===== src/rtl/alu_op_sequencer_pkg.sv =====
// Shared types and constants for the ALU operation sequencer:
// FSM state encoding, ALU control codes, opcode and funct values.
package alu_op_sequencer_pkg;

    typedef enum logic [2:0] {
        ST_IDLE,
        ST_DECODE,
        ST_EXEC,
        ST_BRTGT,
        ST_DONE
    } state_t;

    localparam logic [3:0] ALU_AND = 4'd0;
    localparam logic [3:0] ALU_OR  = 4'd1;
    localparam logic [3:0] ALU_ADD = 4'd2;
    localparam logic [3:0] ALU_SUB = 4'd6;
    localparam logic [3:0] ALU_SLT = 4'd7;
    localparam logic [3:0] ALU_NOR = 4'd12;

    localparam logic [5:0] OP_RTYPE = 6'h00;
    localparam logic [5:0] OP_BEQ   = 6'h04;
    localparam logic [5:0] OP_BNE   = 6'h05;
    localparam logic [5:0] OP_ADDI  = 6'h08;
    localparam logic [5:0] OP_LW    = 6'h23;
    localparam logic [5:0] OP_SW    = 6'h2B;

    localparam logic [5:0] F_ADD = 6'h20;
    localparam logic [5:0] F_SUB = 6'h22;
    localparam logic [5:0] F_AND = 6'h24;
    localparam logic [5:0] F_OR  = 6'h25;
    localparam logic [5:0] F_NOR = 6'h27;
    localparam logic [5:0] F_SLT = 6'h2A;

    function automatic logic [31:0] sext16(input logic [15:0] imm);
        return {{16{imm[15]}}, imm};
    endfunction

endpackage


===== src/rtl/alu_op_decode.sv =====
// Combinational instruction decode: opcode/funct to ALU control and operand select.
// Optional macro ALU_SEQ_BNE_EN adds bne as an inverted-condition branch.
module alu_op_decode
    import alu_op_sequencer_pkg::*;
(
    input  logic [5:0] opcode_i,
    input  logic [5:0] funct_i,
    output logic [3:0] alu_ctrl_o,
    output logic       use_imm_o,
    output logic       is_branch_o,
    output logic       branch_inv_o,
    output logic       illegal_o
);

    always_comb begin
        alu_ctrl_o   = ALU_AND;
        use_imm_o    = 1'b0;
        is_branch_o  = 1'b0;
        branch_inv_o = 1'b0;
        illegal_o    = 1'b0;
        case (opcode_i)
            OP_RTYPE: begin
                case (funct_i)
                    F_AND:   alu_ctrl_o = ALU_AND;
                    F_OR:    alu_ctrl_o = ALU_OR;
                    F_ADD:   alu_ctrl_o = ALU_ADD;
                    F_SUB:   alu_ctrl_o = ALU_SUB;
                    F_SLT:   alu_ctrl_o = ALU_SLT;
                    F_NOR:   alu_ctrl_o = ALU_NOR;
                    default: illegal_o  = 1'b1;
                endcase
            end
            OP_ADDI, OP_LW, OP_SW: begin
                alu_ctrl_o = ALU_ADD;
                use_imm_o  = 1'b1;
            end
            OP_BEQ: begin
                alu_ctrl_o  = ALU_SUB;
                is_branch_o = 1'b1;
            end
`ifdef ALU_SEQ_BNE_EN
            OP_BNE: begin
                alu_ctrl_o   = ALU_SUB;
                is_branch_o  = 1'b1;
                branch_inv_o = 1'b1;
            end
`endif
            default: illegal_o = 1'b1;
        endcase
    end

endmodule


===== src/rtl/alu_op_sequencer.sv =====
// Multi-cycle sequencer driving an external ALU with ALU_LATENCY-cycle result timing.
// Optional macro ALU_SEQ_BNE_EN (handled in alu_op_decode) enables bne.
//
// state  | meaning
// IDLE   | waiting for an instruction, InstrReady high
// DECODE | decode captured instruction, launch ALU op or flag illegal
// EXEC   | hold ALU inputs ALU_LATENCY cycles, capture result
// BRTGT  | branch only: compute PC+4+(simm16<<2) on the ALU
// DONE   | ResultValid high until ResultReady
module alu_op_sequencer
    import alu_op_sequencer_pkg::*;
#(
    parameter int unsigned ALU_LATENCY = 1
) (
    input  logic        clock,
    input  logic        reset,
    input  logic        InstrValid,
    output logic        InstrReady,
    input  logic [31:0] Instr,
    input  logic [31:0] PC,
    input  logic [31:0] RsData,
    input  logic [31:0] RtData,
    output logic [3:0]  AluControl,
    output logic [31:0] AluIn1,
    output logic [31:0] AluIn2,
    input  logic [31:0] AluOut,
    input  logic        AluZero,
    output logic        ResultValid,
    input  logic        ResultReady,
    output logic [31:0] Result,
    output logic        BranchTaken,
    output logic [31:0] BranchTarget,
    output logic        Illegal
);

    localparam logic [1:0] CNT_LOAD = 2'(ALU_LATENCY - 1);

    state_t      state_q;
    logic [5:0]  opcode_q;
    logic [15:0] imm_q;
    logic [31:0] pc_q, rs_q, rt_q;
    logic [1:0]  cnt_q;
    logic [3:0]  ctrl_q;
    logic [31:0] in1_q, in2_q, result_q, target_q;
    logic        taken_q, illegal_q, valid_q;

    logic [3:0]  dec_ctrl;
    logic        dec_use_imm, dec_branch, dec_inv, dec_illegal;
    logic [31:0] simm;
    logic        unused_instr_bits;

    assign unused_instr_bits = ^Instr[25:16];
    assign simm = sext16(imm_q);

    alu_op_decode u_decode (
        .opcode_i     (opcode_q),
        .funct_i      (imm_q[5:0]),
        .alu_ctrl_o   (dec_ctrl),
        .use_imm_o    (dec_use_imm),
        .is_branch_o  (dec_branch),
        .branch_inv_o (dec_inv),
        .illegal_o    (dec_illegal)
    );

    always_ff @(posedge clock) begin
        if (reset) begin
            state_q   <= ST_IDLE;
            opcode_q  <= '0;
            imm_q     <= '0;
            pc_q      <= '0;
            rs_q      <= '0;
            rt_q      <= '0;
            cnt_q     <= '0;
            ctrl_q    <= '0;
            in1_q     <= '0;
            in2_q     <= '0;
            result_q  <= '0;
            target_q  <= '0;
            taken_q   <= 1'b0;
            illegal_q <= 1'b0;
            valid_q   <= 1'b0;
        end else begin
            case (state_q)
                ST_IDLE: begin
                    if (InstrValid) begin
                        opcode_q  <= Instr[31:26];
                        imm_q     <= Instr[15:0];
                        pc_q      <= PC;
                        rs_q      <= RsData;
                        rt_q      <= RtData;
                        result_q  <= '0;
                        target_q  <= '0;
                        taken_q   <= 1'b0;
                        illegal_q <= 1'b0;
                        state_q   <= ST_DECODE;
                    end
                end
                ST_DECODE: begin
                    if (dec_illegal) begin
                        illegal_q <= 1'b1;
                        valid_q   <= 1'b1;
                        state_q   <= ST_DONE;
                    end else begin
                        ctrl_q  <= dec_ctrl;
                        in1_q   <= rs_q;
                        in2_q   <= dec_use_imm ? simm : rt_q;
                        cnt_q   <= CNT_LOAD;
                        state_q <= ST_EXEC;
                    end
                end
                ST_EXEC: begin
                    if (cnt_q == 2'd0) begin
                        result_q <= AluOut;
                        if (dec_branch) begin
                            taken_q <= AluZero ^ dec_inv;
                            ctrl_q  <= ALU_ADD;
                            in1_q   <= pc_q + 32'd4;
                            in2_q   <= {simm[29:0], 2'b00};
                            cnt_q   <= CNT_LOAD;
                            state_q <= ST_BRTGT;
                        end else begin
                            valid_q <= 1'b1;
                            state_q <= ST_DONE;
                        end
                    end else begin
                        cnt_q <= cnt_q - 2'd1;
                    end
                end
                ST_BRTGT: begin
                    if (cnt_q == 2'd0) begin
                        target_q <= AluOut;
                        valid_q  <= 1'b1;
                        state_q  <= ST_DONE;
                    end else begin
                        cnt_q <= cnt_q - 2'd1;
                    end
                end
                ST_DONE: begin
                    if (ResultReady) begin
                        valid_q <= 1'b0;
                        state_q <= ST_IDLE;
                    end
                end
                default: state_q <= ST_IDLE;
            endcase
        end
    end

    assign InstrReady   = (state_q == ST_IDLE) && !reset;
    assign AluControl   = ctrl_q;
    assign AluIn1       = in1_q;
    assign AluIn2       = in2_q;
    assign ResultValid  = valid_q;
    assign Result       = result_q;
    assign BranchTaken  = taken_q;
    assign BranchTarget = target_q;
    assign Illegal      = illegal_q;

endmodule


===== config.mk =====
export PLATFORM = asap7
export DESIGN_NAME = alu_op_sequencer
export DESIGN_NICKNAME = d
export VERILOG_FILES = /design/src/rtl/alu_op_sequencer_pkg.sv /design/src/rtl/alu_op_decode.sv /design/src/rtl/alu_op_sequencer.sv
export SDC_FILE = /design/constraint.sdc
export NUM_CORES = 1
export LEC_CHECK = 0
export BUFFER_PORTS_ARGS = -buffer_cell BUFx4_ASAP7_75t_R
export CAP_MARGIN = 20
export CORE_ASPECT_RATIO = 2
export CORE_UTILIZATION = 53
export CORNER = TC
export DETAILED_ROUTE_END_ITERATION = 6
export PLACE_DENSITY = 0.79
export SYNTH_ARGS = -nofsm -noshare
export SYNTH_HDL_FRONTEND = slang
export SYNTH_SLANG_ARGS = --single-unit

===== constraint.sdc =====
# times in ps, capacitances in fF
create_clock -name clock -period 760 [get_ports clock]
set_input_delay 152 -clock clock [delete_from_list [all_inputs] [get_ports clock]]
set_output_delay 152 -clock clock [all_outputs]
set_load 2 [all_outputs]

==> results of run 1 <==
## worst max-delay path, cell delays in order
cell    delay, ps
BUFx4          76
INVx4          78
AND2x2         47
BUFx4          28
## flip-flops by register name, summed over array words and instances, names as in the netlist, 6 cells and up
signal / count
BranchTarget: 32
Result: 32
rs_q: 32
AluIn1: 32
rt_q: 32
imm_q: 16
AluIn2: 32
pc_q: 32
opcode_q: 6
## Yosys cell counts
master	count
INVx1	157
OR2x2	16
NAND2x1	122
AO22x1	2
AO221x1	20
OAI21x1	17
AOI21x1	45
NAND3x1	1
OR4x2	3
OR2x4	1
DFFHQNx1	258
OR4x1	30
AND5x1	4
OA21x2	54
OR3x1	41
NOR2x1	43
AND4x1	22
AND2x2	70
XNOR2x2	7
AOI22x1	1
BUFx6f	2
AO32x1	33
AOI211x1	22
OA211x2	141
OR5x1	7
AO21x1	60
XNOR2x1	5
BUFx3	1
BUFx4f	1
AND3x1	70
BUFx2	126
AOI221x1	2
## metal layers
layer / vias up / share of wire (%)
M7: - / 0
M6: 0 / 0
M5: 0 / 3.7
M4: 111 / 11
M3: 834 / 50
M2: 7169 / 35
M1: 5167 / -
## power breakdown
| group | leakage, nW | switching (mW) | internal [mW] |
|---|---|---|---|
| Clock | 7.92 | 0.135 | 0.140 |
| Combinational | 141 | 0.317 | 0.270 |
| Sequential | 57.4 | 0.0722 | 0.538 |
| Total | 206 | 0.524 | 0.948 |
## layout by cell type, fill, tap and decap left out, types with 43 or more instances in the layout
cell and count:
AND2x2 70, AND3x1 70, AO21x1 58, AOI21x1 45
BUFx4 290, DFFHQNx1 258, INVx1 156, NAND2x1 122
NOR2x1 43, OA211x2 141, OA21x2 54
## area by class of cell
type	instances	share of cell area (%)
Multi-Input combinational cell	839	41.21
Sequential cell	258	35.72
Timing Repair Buffer	303	14.65
Inverter	157	3.282
Tap cell	190	2.631
Clock buffer	22	2.465
Clock inverter	1	0.03462
## cell families (layout without fill, tap and decap cells)
family	after synthesis	count (layout)	share of synthesized area [%]
XOR/XNOR	12	12	1.119
AND/OR/NAND/NOR	430	430	21.78
flip-flops	258	258	42.14
buffers and inverters	287	483	9.269
AO/OA/AOI/OAI	397	397	25.69
## path summary, 6_finish.rpt
path                   start             to  cells past startpoint
setup reg to reg  state_q[1]  AluControl[0]                      7
hold reg to reg    AluIn1[7]      AluIn1[7]                      1
hold / removal     AluIn1[7]      AluIn1[7]                      1
setup / recovery       reset     InstrReady                      4
==> impl.org, run 1 <==
** Run status
- The run finished with clean final reports.

** Timing
- The number of pins with negative max-slew slack in the final report came to 0.
- For this run, the top clock speed supported by timing is 1829 MHz.
- Summed over all failing endpoints, the final setup total negative slack is 0 ps.
- In the finished design, the share of the clock period the worst path needs comes to between 70% and 80%.
- The tightest hold path in the finished design has a slack of about 58 ps.
- The total count of hold-check failures in the final report is 0.
- Setup violations remaining at the end of the flow were counted as 0.
- Worst-margin pin slew :: 277.6 ps
- Worst Slack Setup Final :: 213.2 ps
- Subtracting the final worst setup slack from the clock period gives 546.8 ps.
- Skew final :: ~8.5 ps
- Rel. slew slack :: around an eighth
- Setup repair after global routing left no endpoint under its margin.

** Routing
- In this run the remaining antenna-violating nets after routing total 0.
- After detailed routing, the number of vias per cell comes to between 7 and 8.
- Summing over every cut layer, the via total after detailed routing is around 13000.
- Routed wire length :: 4.313 mm
- For this block, the initial DRC count from the detailed router was roughly 440.
- Routed M2 length :: roughly 1.5 mm
- WL M3 :: 2.154 mm
- After detailed routing, the average wire length per cell comes to between 2 and 2.5 um.
- DRC violation count after routing :: 0
- M4 Routed Length :: 489 um
- The first detailed-routing pass took 4 iterations.

** Worst setup path
- Path type of the worst setup path :: primary input to output port
- Crit path DAT :: 395 ps
- The worst setup path is launched from a primary input.
- The worst register-to-register path has a setup slack of 226 ps.
- The worst setup path is captured at an output port.
- Critical Path RT :: 608 ps
- Maximum net fanout on the critical path :: 60

** Floorplanning
- Number of cell rows :: 95
- Total die area :: 418.7 um2
- The die is 14.98 um wide.
- Initial standard-cell utilization of the core :: about 54%
- Std-Cell Core Area :: about 330 um2
- For this design the top-level I/O count stands at 301.
- Vertical die dimension :: ~28 um

** Flow run
- Reported max-cap violation count :: 0

** GRT
- Global routing used 25.46% of the available M2 tracks.
- The via count of the first global-routing pass came to 12265.
- GR Layer Usage M3 :: 25.26%
- Entering global routing, the biggest net connects 140 pins.
- Global-route wire length before repair :: 6.614 mm
- GRT M4 Usage :: 4.460%
- Layer with the highest usage :: M2
- Grt ovf :: 0
- Total routing resource utilization after global routing :: 12.02%

** Logic synthesis
- Synthesized cell area :: between 150 and 200 um2
- Synthesis produced around 1400 cells.
- After synthesis, the mean cell area works out to 0.1290 um2.
- The number of nets handed over by synthesis was approximately 1500.
- Leading area contributor after synthesis :: DFFHQNx1
- Count of different cell masters after synthesis :: 32
- Post-synthesis register bit count :: 258
- Synth top area share :: a little over two fifths
- In the post-synthesis netlist, the biggest area contributors are DFFHQNx1 42%, OA211x2 9.2%, NAND2x1 6.0%.
- For this run, the number of Yosys warnings is 1.
- Sequential element share of the synthesized area :: 42.14%

** Clocking
- The number of setup buffers added after CTS is 0.
- Number of sinks driven by the clock tree :: 258
- In this run the clock root is driven by a BUFx8.
- In this run, CTS created clock tree buffers numbering 14.
- CTS Hold Bufs :: 0
- Clock-pin slew was measured on the worst setup and hold paths at 17 ps.
- In this run the number of H-tree levels came out at 1.
- For the worst-skew pair, the clock arrives at the later sink with an insertion delay of 84 ps.
- Number of gates resized after CTS :: 0
- Maximum clock insertion buffer count :: 3
- Clock tree from TritonCTS :: done

** Layout
- Registers take 75.23 um2.
- Fin nets :: 1738
- Area Overhead vs Synth :: 17.96%
- Area of all placed cells without fillers :: 210.6 um2
- Once layout is complete, the utilization of the core stands at 63.62%.
- Non-Filler Instances :: 1770
- The post-route netlist has 39.37% of its cells at a drive strength greater than 1.
- Multi-input gate area in the final layout :: 86.79 um2
- Filler cell count in the final layout :: 1730
- 0 antenna diodes ended up in the layout.

** Pwr
- Power density normalized to cell area :: 6995 nW/um2
- In this run the static leakage power is 205.8 nW.
- Total power for the finished layout comes to 1.473 mW.
- Worst ir drop on vdd :: approximately 0.004 V

** Placed design
- Routability-driven placement finished with a final weighted congestion of ~0.57.
- At the placement stage, the worst setup path has a slack of 208.8 ps.
- Detailed placement ended at an HPWL of 3.001 mm.
- Port buffering added 290 buffers.
- After detailed placement, the total cell area comes to 205.3 um2.
- After detailed placement, the design holds a cell count of 1747.

** Worst hold path
- Type of the worst min-delay path :: register to register
Note: power is estimated with default switching activity, not from simulation.
==> run 2, diff against run 1 <==
- CORE_UTILIZATION: 53 -> 50
- PLACE_DENSITY: 0.79 -> 0.78
- clock period: 760 -> 500 ps (I/O delays scaled with it)
==> run 2 against run 1 <==
Global-route usage is 0.48 points lower; critical path type is now register to register; clock skew is 0.50 ps lower; via count is 0.11% higher; worst setup slack worse by 150 ps; first-iteration DRC count is 3.7% lower; register-to-register slack worse by 160 ps; final area is 1.0% higher; wire length is 0.37% higher; sequential share of layout area is 0.36 points lower.
==> impl.org, run 2 (synthesis gave the netlist of run 1 again) <==
** Run status
- The flow ran to the end, and the final reports show no timing, DRC or antenna violations.

** Clocking
- Insertion delay to the later sink of the worst-skew pair :: 84 ps (about the same)
- Number of buffers created by CTS :: 14 (unchanged)
- CTS Hold Bufs :: 0 (unchanged)
- Maximum clock insertion buffer count :: 3 (unchanged)
- The clock sink count came to 258 (unchanged).
- Clock-pin slew on the worst setup and hold paths :: 18 ps (about the same)
- TritonCTS built the clock tree.
- The number of gates given a new drive strength after cts came to 0 (unchanged).
- The tree is rooted in a BUFx8.
- Setup fix buffers added after clock tree synthesis :: 0 (unchanged)
- The total number of H-tree levels is 1 (unchanged).

** Pwr
- The switching share of total power is 35.31% (-0.29 points).
- The total net switching power came to 806.2 uW (+54%).
- The internal power is 1.477 mW (+56%).
- Leakage power :: 209.4 nW (+1.7%)
- The combinational cell fraction of total power came to 39.7% (about the same).
- The ratio of total power to cell area came to 10730 nW/um2 (+53%).
- Part of the power in the clock network :: 19.8% (+1.1 points)
- Sequential share of power :: 40.5% (-1.0 points)
- The maximum resistive drop on vdd is 0.004185 V (+5.5%).

** Floorplanning
- Std-Cell Core Area :: 351.5 um2 (+6.2%)
- Horiz. Die Dim :: 15.36 um (+2.6%)
- Initial standard-cell utilization of the core :: 50.79% (-3.1 points)
- Total die area :: 441.2 um2 (+5.4%)
- The count of boundary I/O pins is 301 (unchanged).
- Number of cell rows :: 98 (+3.2%)
- The die boundary height is 28.72 um (+2.7%).

** Worst hold path
- The worst hold path begins at reset.
- The cell depth of the worst min-delay path is 2 (+1).
- For hold timing, the worst endpoint is AluIn1[26].
- The path class of the tightest hold or removal check is primary input to register.

** Routing
- Post-detailed-route via-to-cell ratio :: 7.440 (-0.85%)
- The count of antenna-violating nets left after detailed routing is 0 (unchanged).
- The length of the first detailed-routing pass in iterations is 4 (unchanged).
- Initial DRC Count :: 419 (-3.7%)
- The wire length per cell came to 2.422 um (-0.58%).
- The number of remaining DRC errors is 0 (unchanged).
- Total via count after detailed routing :: 13295 (+0.11%)
- Routed wire length :: 4.329 mm (+0.37%)

** GRT
- The remaining global-route overflow is 0 (unchanged).
- The pin count of the biggest net entering global routing came to 132 (-5.7%).
- Total routing resource utilization after global routing :: 11.54% (-0.48 points)
- The via count of the first global-routing pass came to 12558 (+2.4%).
- Global-route wire length before repair :: 6.626 mm (+0.18%)

** Timing
- The clock tree skew after final layout was 7.982 ps (-0.5044 ps).
- Rel. slew slack :: 12.36% (-0.89 points)
- The actual transition at the worst max-transition pin came to 280.5 ps (+2.840 ps).
- Maximum frequency from static timing analysis :: ~2300 MHz
- The total of endpoints with negative setup slack in the final report was 0 (unchanged).
- Hold Worst Slack :: 43.73 ps (-14.34 ps)
- Sum Neg Setup Slack :: 0 ps (unchanged)
- The total count of hold-check failures in the final report is 0 (unchanged).
- Share of the cycle needed by the critical path after routing :: 87.38%
- RSZ-0062 raised after global routing :: no
- The number of pins with negative max-slew slack in the final report came to 0 (unchanged).
- The smallest clock period supported by the final layout is computed as 436.9 ps.

** Flow run
- The reported max-cap violation count is 0 (unchanged).

** Layout
- In the layout the commonest cells are 290 x BUFx4, 258 x DFFHQNx1, 156 x INVx1.
- Non-Filler Instances :: 1787 (+0.96%)
- The library cell used most frequently in the layout, excluding fill and tap cells, is BUFx4.
- The share of post-route cells with drive strength above 1 was 39.79% (+0.42 points).
- Area Overhead vs Synth :: 19.17%
- The net count of the finished layout was 1748 (+0.58%).
- The final antenna diode count is 0 (unchanged).

** Worst setup path
- Maximum net fanout on the critical path :: 28 (-53%)
- The count of cells along the worst register-to-register path is 7 (unchanged).
- Launching element type of the critical path :: register
- The startpoint identified for the worst register-to-register timing path is state_q[0].
- The required time at the worst-slack endpoint came to 577 ps (-31 ps).
- Critical register-to-register path endpoint :: AluIn1[27]
- The setup slack of the worst register-to-register path came to 63 ps (-163 ps).
- The worst setup path is captured at a register.
- Crit path DAT :: 514 ps (+119 ps)
- Path type of the worst setup path :: register to register

** Placed design
- The total instance count after detailed placement is 1763 (+0.92%).
- Placer's final routability congestion estimate :: 0.5671 (-0.79%)
- Port buffer count :: 290 (unchanged)
- Post-detail-place hpwl :: 3.024 mm (+0.78%)
==> run 2: changes by cell type in the layout (fill, tap and decap cells not counted), sizes merged <==
| cell | before | now |
|---|---|---|
| INV | 158 | 160 |
| BUF | 325 | 334 |
==> run 2: cell type report <==
| type | instances | area [um2] |
|---|---|---|
| Clock buffer | 21 | 5.613 |
| Sequential cell | 258 | 75.23 |
| Multi-Input combinational cell | 839 | 86.79 |
| Tap cell | 196 | 5.715 |
| Clock inverter | 3 | 0.2916 |
| Inverter | 157 | 6.911 |
| Timing Repair Buffer | 313 | 32.19 |
| Fill cell | 1822 | 138.7 |
==> run 2: metrics by stage <==
stage               setup slack (ps)  area [um2]  utilization (%)  power [mW]
finish                         63.10       212.8            60.53       2.283
detailed placement             71.44       206.8            58.85       1.842
global route                   42.90       212.8            60.53       2.350
CTS                            65.14       212.8            60.53       2.281
global placement               73.65       206.8            58.85       1.836
floorplan                      160.2       178.5                -       1.699
==> run 2: how the worst max path moves through the flow <==
| stage | start | to | slack (ps) |
|---|---|---|---|
| after CTS | state_q[0] | AluIn1[27] | 65 |
| after global routing | state_q[0] | AluIn1[27] | 43 |
| after floorplan | reset | InstrReady | 160 |
| after global placement | state_q[0] | AluIn1[27] | 74 |
| final | state_q[0] | AluIn1[27] | 63 |
| after detailed placement | state_q[0] | AluIn1[27] | 71 |
==> run 2: power groups by stage <==
stage | clock [mW] | combinational, mW | sequential [mW]
global route | 0.472 | 0.947 | 0.930
CTS | 0.457 | 0.899 | 0.925
global placement | 0 | 0.890 | 0.946
detailed placement | 0 | 0.895 | 0.948
finish | 0.452 | 0.907 | 0.924
floorplan | 0 | 0.772 | 0.927
==> run 2: metal layers <==
metal | wire, um | global-route usage [%] | vias to the layer above
M2 | 1572 | 25.71 | 7172
M5 | 124 | 2.488 | 0
M6 | 0 | 0 | 0
M7 | 0 | 0 | -
M3 | 2140 | 24.08 | 825
M1 | - | - | 5190
M4 | 491 | 3.885 | 108
==> run 2: critical path, cell delays in order, from the launching register on <==
cell,delay (ps)
DFFHQNx1,71
INVx1,29
AND3x1,44
AND2x2,30
AOI211x1,98
BUFx6f,60
OR4x1,45
OA211x2,37
==> run 3, diff against run 2 <==
- GPL_TIMING_DRIVEN: not set -> 0
==> run 3 against run 2 <==
Highest routed layer unchanged; clock power rose by 2%; fmax rose by 7.8%; global-route usage rose by 1.5 points; die area did not move; utilization rose by 2.0 points; first-iteration DRC count fell by 13%; count of clock-buffer cells in the layout rose by 1; register-to-register slack improved by 55 ps; critical path type is now primary input to output port.
==> impl.org, run 3 (synthesis gave the netlist of run 1 again) <==
** Clocking
- Maximum clock insertion buffer count :: 3 (unchanged)
- The clock sink count came to 258 (unchanged).
- The total number of H-tree levels came to 1 (unchanged).
- Number of buffers created by CTS :: 14 (unchanged)
- The clock transition at the registers of the reported paths is 27 ps (+9 ps).
- The insertion delay to the later sink of the worst-skew pair was 84 ps (about the same).
- The buffers inserted during post-CTS setup optimization came to 0 (unchanged).
- The quantity of hold-fixing buffers added after cts is 0 (unchanged).
- Clock tree from TritonCTS :: done
- CTS Root Cell :: BUFx8
- Number of gates resized after CTS :: 0 (unchanged)

** Worst hold path
- Type of the worst min-delay path :: primary input to register

** Routing
- Post-DR wirelength/cell :: 2.585 um (+6.7%)
- Post-detailed-route via-to-cell ratio :: 7.498 (+0.78%)
- WL M3 :: 2.510 mm (+17%)
- The via count came to 14193 (+6.8%).
- Antenna-violating nets left :: 0 (unchanged)
- The sum of routed wire segments on M2 came to 1.640 mm (+4.3%).
- Count of TritonRoute iterations in the first routing pass :: 4 (unchanged)
- The initial DRC count was 364 (-13%).
- The sum of M4 wire segment lengths after detailed routing is 545 um (+11%).
- The detailed router used layers up to and including M5.
- Routed wire length :: 4.894 mm (+13%)
- DRC violation count after routing :: 0 (unchanged)

** Timing
- Worst-margin pin slew :: 88.93 ps (-191.5 ps)
- The final worst-path setup slack was 94.74 ps (+31.64 ps).
- Hold Worst Slack :: 49.20 ps (+5.473 ps)
- Final Hold Violating Endpoints :: 0 (unchanged)
- The number of pins with negative max-slew slack in the final report is 0 (unchanged).
- The clock tree skew after final layout is 8.014 ps (+0.03232 ps).
- RSZ-0062 raised after global routing :: no
- The share of the clock period used by the worst path is 81.05% (-6.3 points).
- The final period demand of the worst path is 405.3 ps (-31.64 ps).
- The summed negative setup slack over all endpoints is 0 ps (unchanged).
- Maximum frequency from static timing analysis :: 2468 MHz (+7.8%)
- Rel. slew slack :: 72.21% (+60 points)
- Final Setup Violations :: 0 (unchanged)

** Pwr
- Power density normalized to cell area :: 10770 nW/um2 (+0.37%)
- The internal power came to 1.512 mW (+2.4%).
- Net Sw Frac :: 36.16% (+0.85 points)
- The clock network power share is 19.4% (-0.4 points).
- The share of power burned in registers was 39.0% (-1.5 points).
- Leakage power :: 217.4 nW (+3.8%)
- The total net switching power is 856.7 uW (+6.3%).
- The combinational cell fraction of total power came to 41.7% (+2.0 points).
- The maximum resistive drop on vdd came to 0.003477 V (-17%).

** Worst setup path
- The worst setup path is of the primary input to output port kind.
- The critical path goes through BUFx2, INVx1, BUFx2, BUFx2, AND2x2, BUFx4.
- The worst setup path is launched from a primary input.
- Worst setup EP type :: output port
- The data arrival at the endpoint of the critical path was 305 ps (-209 ps).
- Critical Path RT :: 400 ps (-177 ps)
- Delay of the slowest critical-path stage :: 46 ps (-52 ps)
- Maximum net fanout on the critical path :: 10 (-64%)
- For this design, the slowest cell found on the critical path is BUFx2.
- By instance count, the cell type seen most on the critical path is BUFx2.

** Run status
- The run finished with clean final reports.

** Layout
- Fin nets :: 1854 (+6.1%)
- Non-Filler Instances :: 1893 (+5.9%)
- Relative to the synthesized area, the layout overhead comes to 23.19%.
- Commonest non-fill, non-tap cells in the layout :: 289 x BUFx4, 258 x DFFHQNx1, 157 x INVx1
- The final antenna diode count came to 0 (unchanged).
- The share of post-route cells with drive strength above 1 came to 43.31% (+3.5 points).
- Final core area utilization :: 62.57% (+2.0 points)
- Most common library cell in the layout ignoring fill and taps :: BUFx4

** Floorplanning
- The die boundary height was 28.72 um (unchanged).
- Std-Cell Core Area :: 351.5 um2 (unchanged)
- Number of cell rows :: 98 (unchanged)
- Initial standard-cell utilization of the core :: 50.79% (unchanged)
- Number of placed I/O pins :: 301 (unchanged)
- Horiz. Die Dim :: 15.36 um (unchanged)
- Total die area :: 441.2 um2 (unchanged)

** Flow run
- The reported max-cap violation count came to 0 (unchanged).

** GRT
- The via count of the first global-routing pass is 13209 (+5.2%).
- Pin count of the biggest net entering global routing :: 28 (-79%)
- Total routing resource utilization after global routing :: 13.03% (+1.5 points)
- Global-route wire length before repair :: 7.227 mm (+9.1%)
- Grt ovf :: 0 (unchanged)

** Placed design
- Placer's final routability congestion estimate :: 0.6303 (+11%)
- Number of instances in the placed design :: 1869 (+6.0%)
- Port buffer count :: 289 (-0.34%)
- The worst slack at placement came to 96.49 ps (+25.05 ps).
- The detailed placement HPWL is 3.901 mm (+29%).
-- run 3: changes by cell type in the layout (fill, tap and decap cells not counted), sizes merged --
cell / previous run / this run
INV: 160 / 158
BUF: 334 / 441
CKINVDC: 0 / 1
-- run 3: area by class of cell --
class,count,area (um2)
flip-flops and latches,258,75.23
clock inverters,2,0.3937
inverters,157,6.867
fillers,1842,131.6
multi-input cells,839,86.75
well taps,196,5.715
plain buffers,130,9.681
clock buffers,22,5.788
repair buffers,289,29.50
-- run 3: path summary, 6_finish.rpt --
check                    from         end  slack [ps]  cells past startpoint
setup / recovery        reset  InstrReady          95                      6
hold / removal       Instr[6]    imm_q[6]          49                      2
setup reg to reg  opcode_q[1]  AluIn1[19]         118                      7
hold reg to reg    AluIn1[26]  AluIn1[26]          59                      1
-- run 3: worst max-delay path, delay by kind of cell --
kind / cells / cell delay, ps
and+or+nand+nor: 1 / 25
buffers and inverters: 5 / 175
-- run 3: stage by stage --
stage,total power [mW],instance area [um2]
after floorplan,1.699,178.5
after global placement,1.911,213.7
after detailed placement,1.920,213.7
after CTS,2.362,219.9
after global routing,2.426,219.9
final,2.369,219.9
-- run 3: power by group through the flow --
stage          clock, mW  combinational, mW  sequential (mW)
5_1_grt            0.475               1.02            0.929
2_1_floorplan          0              0.772            0.927
3_5_place_dp           0              0.974            0.946
3_3_place_gp           0              0.966            0.945
4_1_cts            0.460              0.978            0.924
6_report           0.459              0.987            0.923
-- run 3: per-layer routing --
metal / up-vias / track usage, %
M7: - / 0
M6: 0 / 0
M5: 0 / 3.601
M4: 151 / 3.265
M3: 1095 / 28.68
M2: 7546 / 27.47
M1: 5401 / -
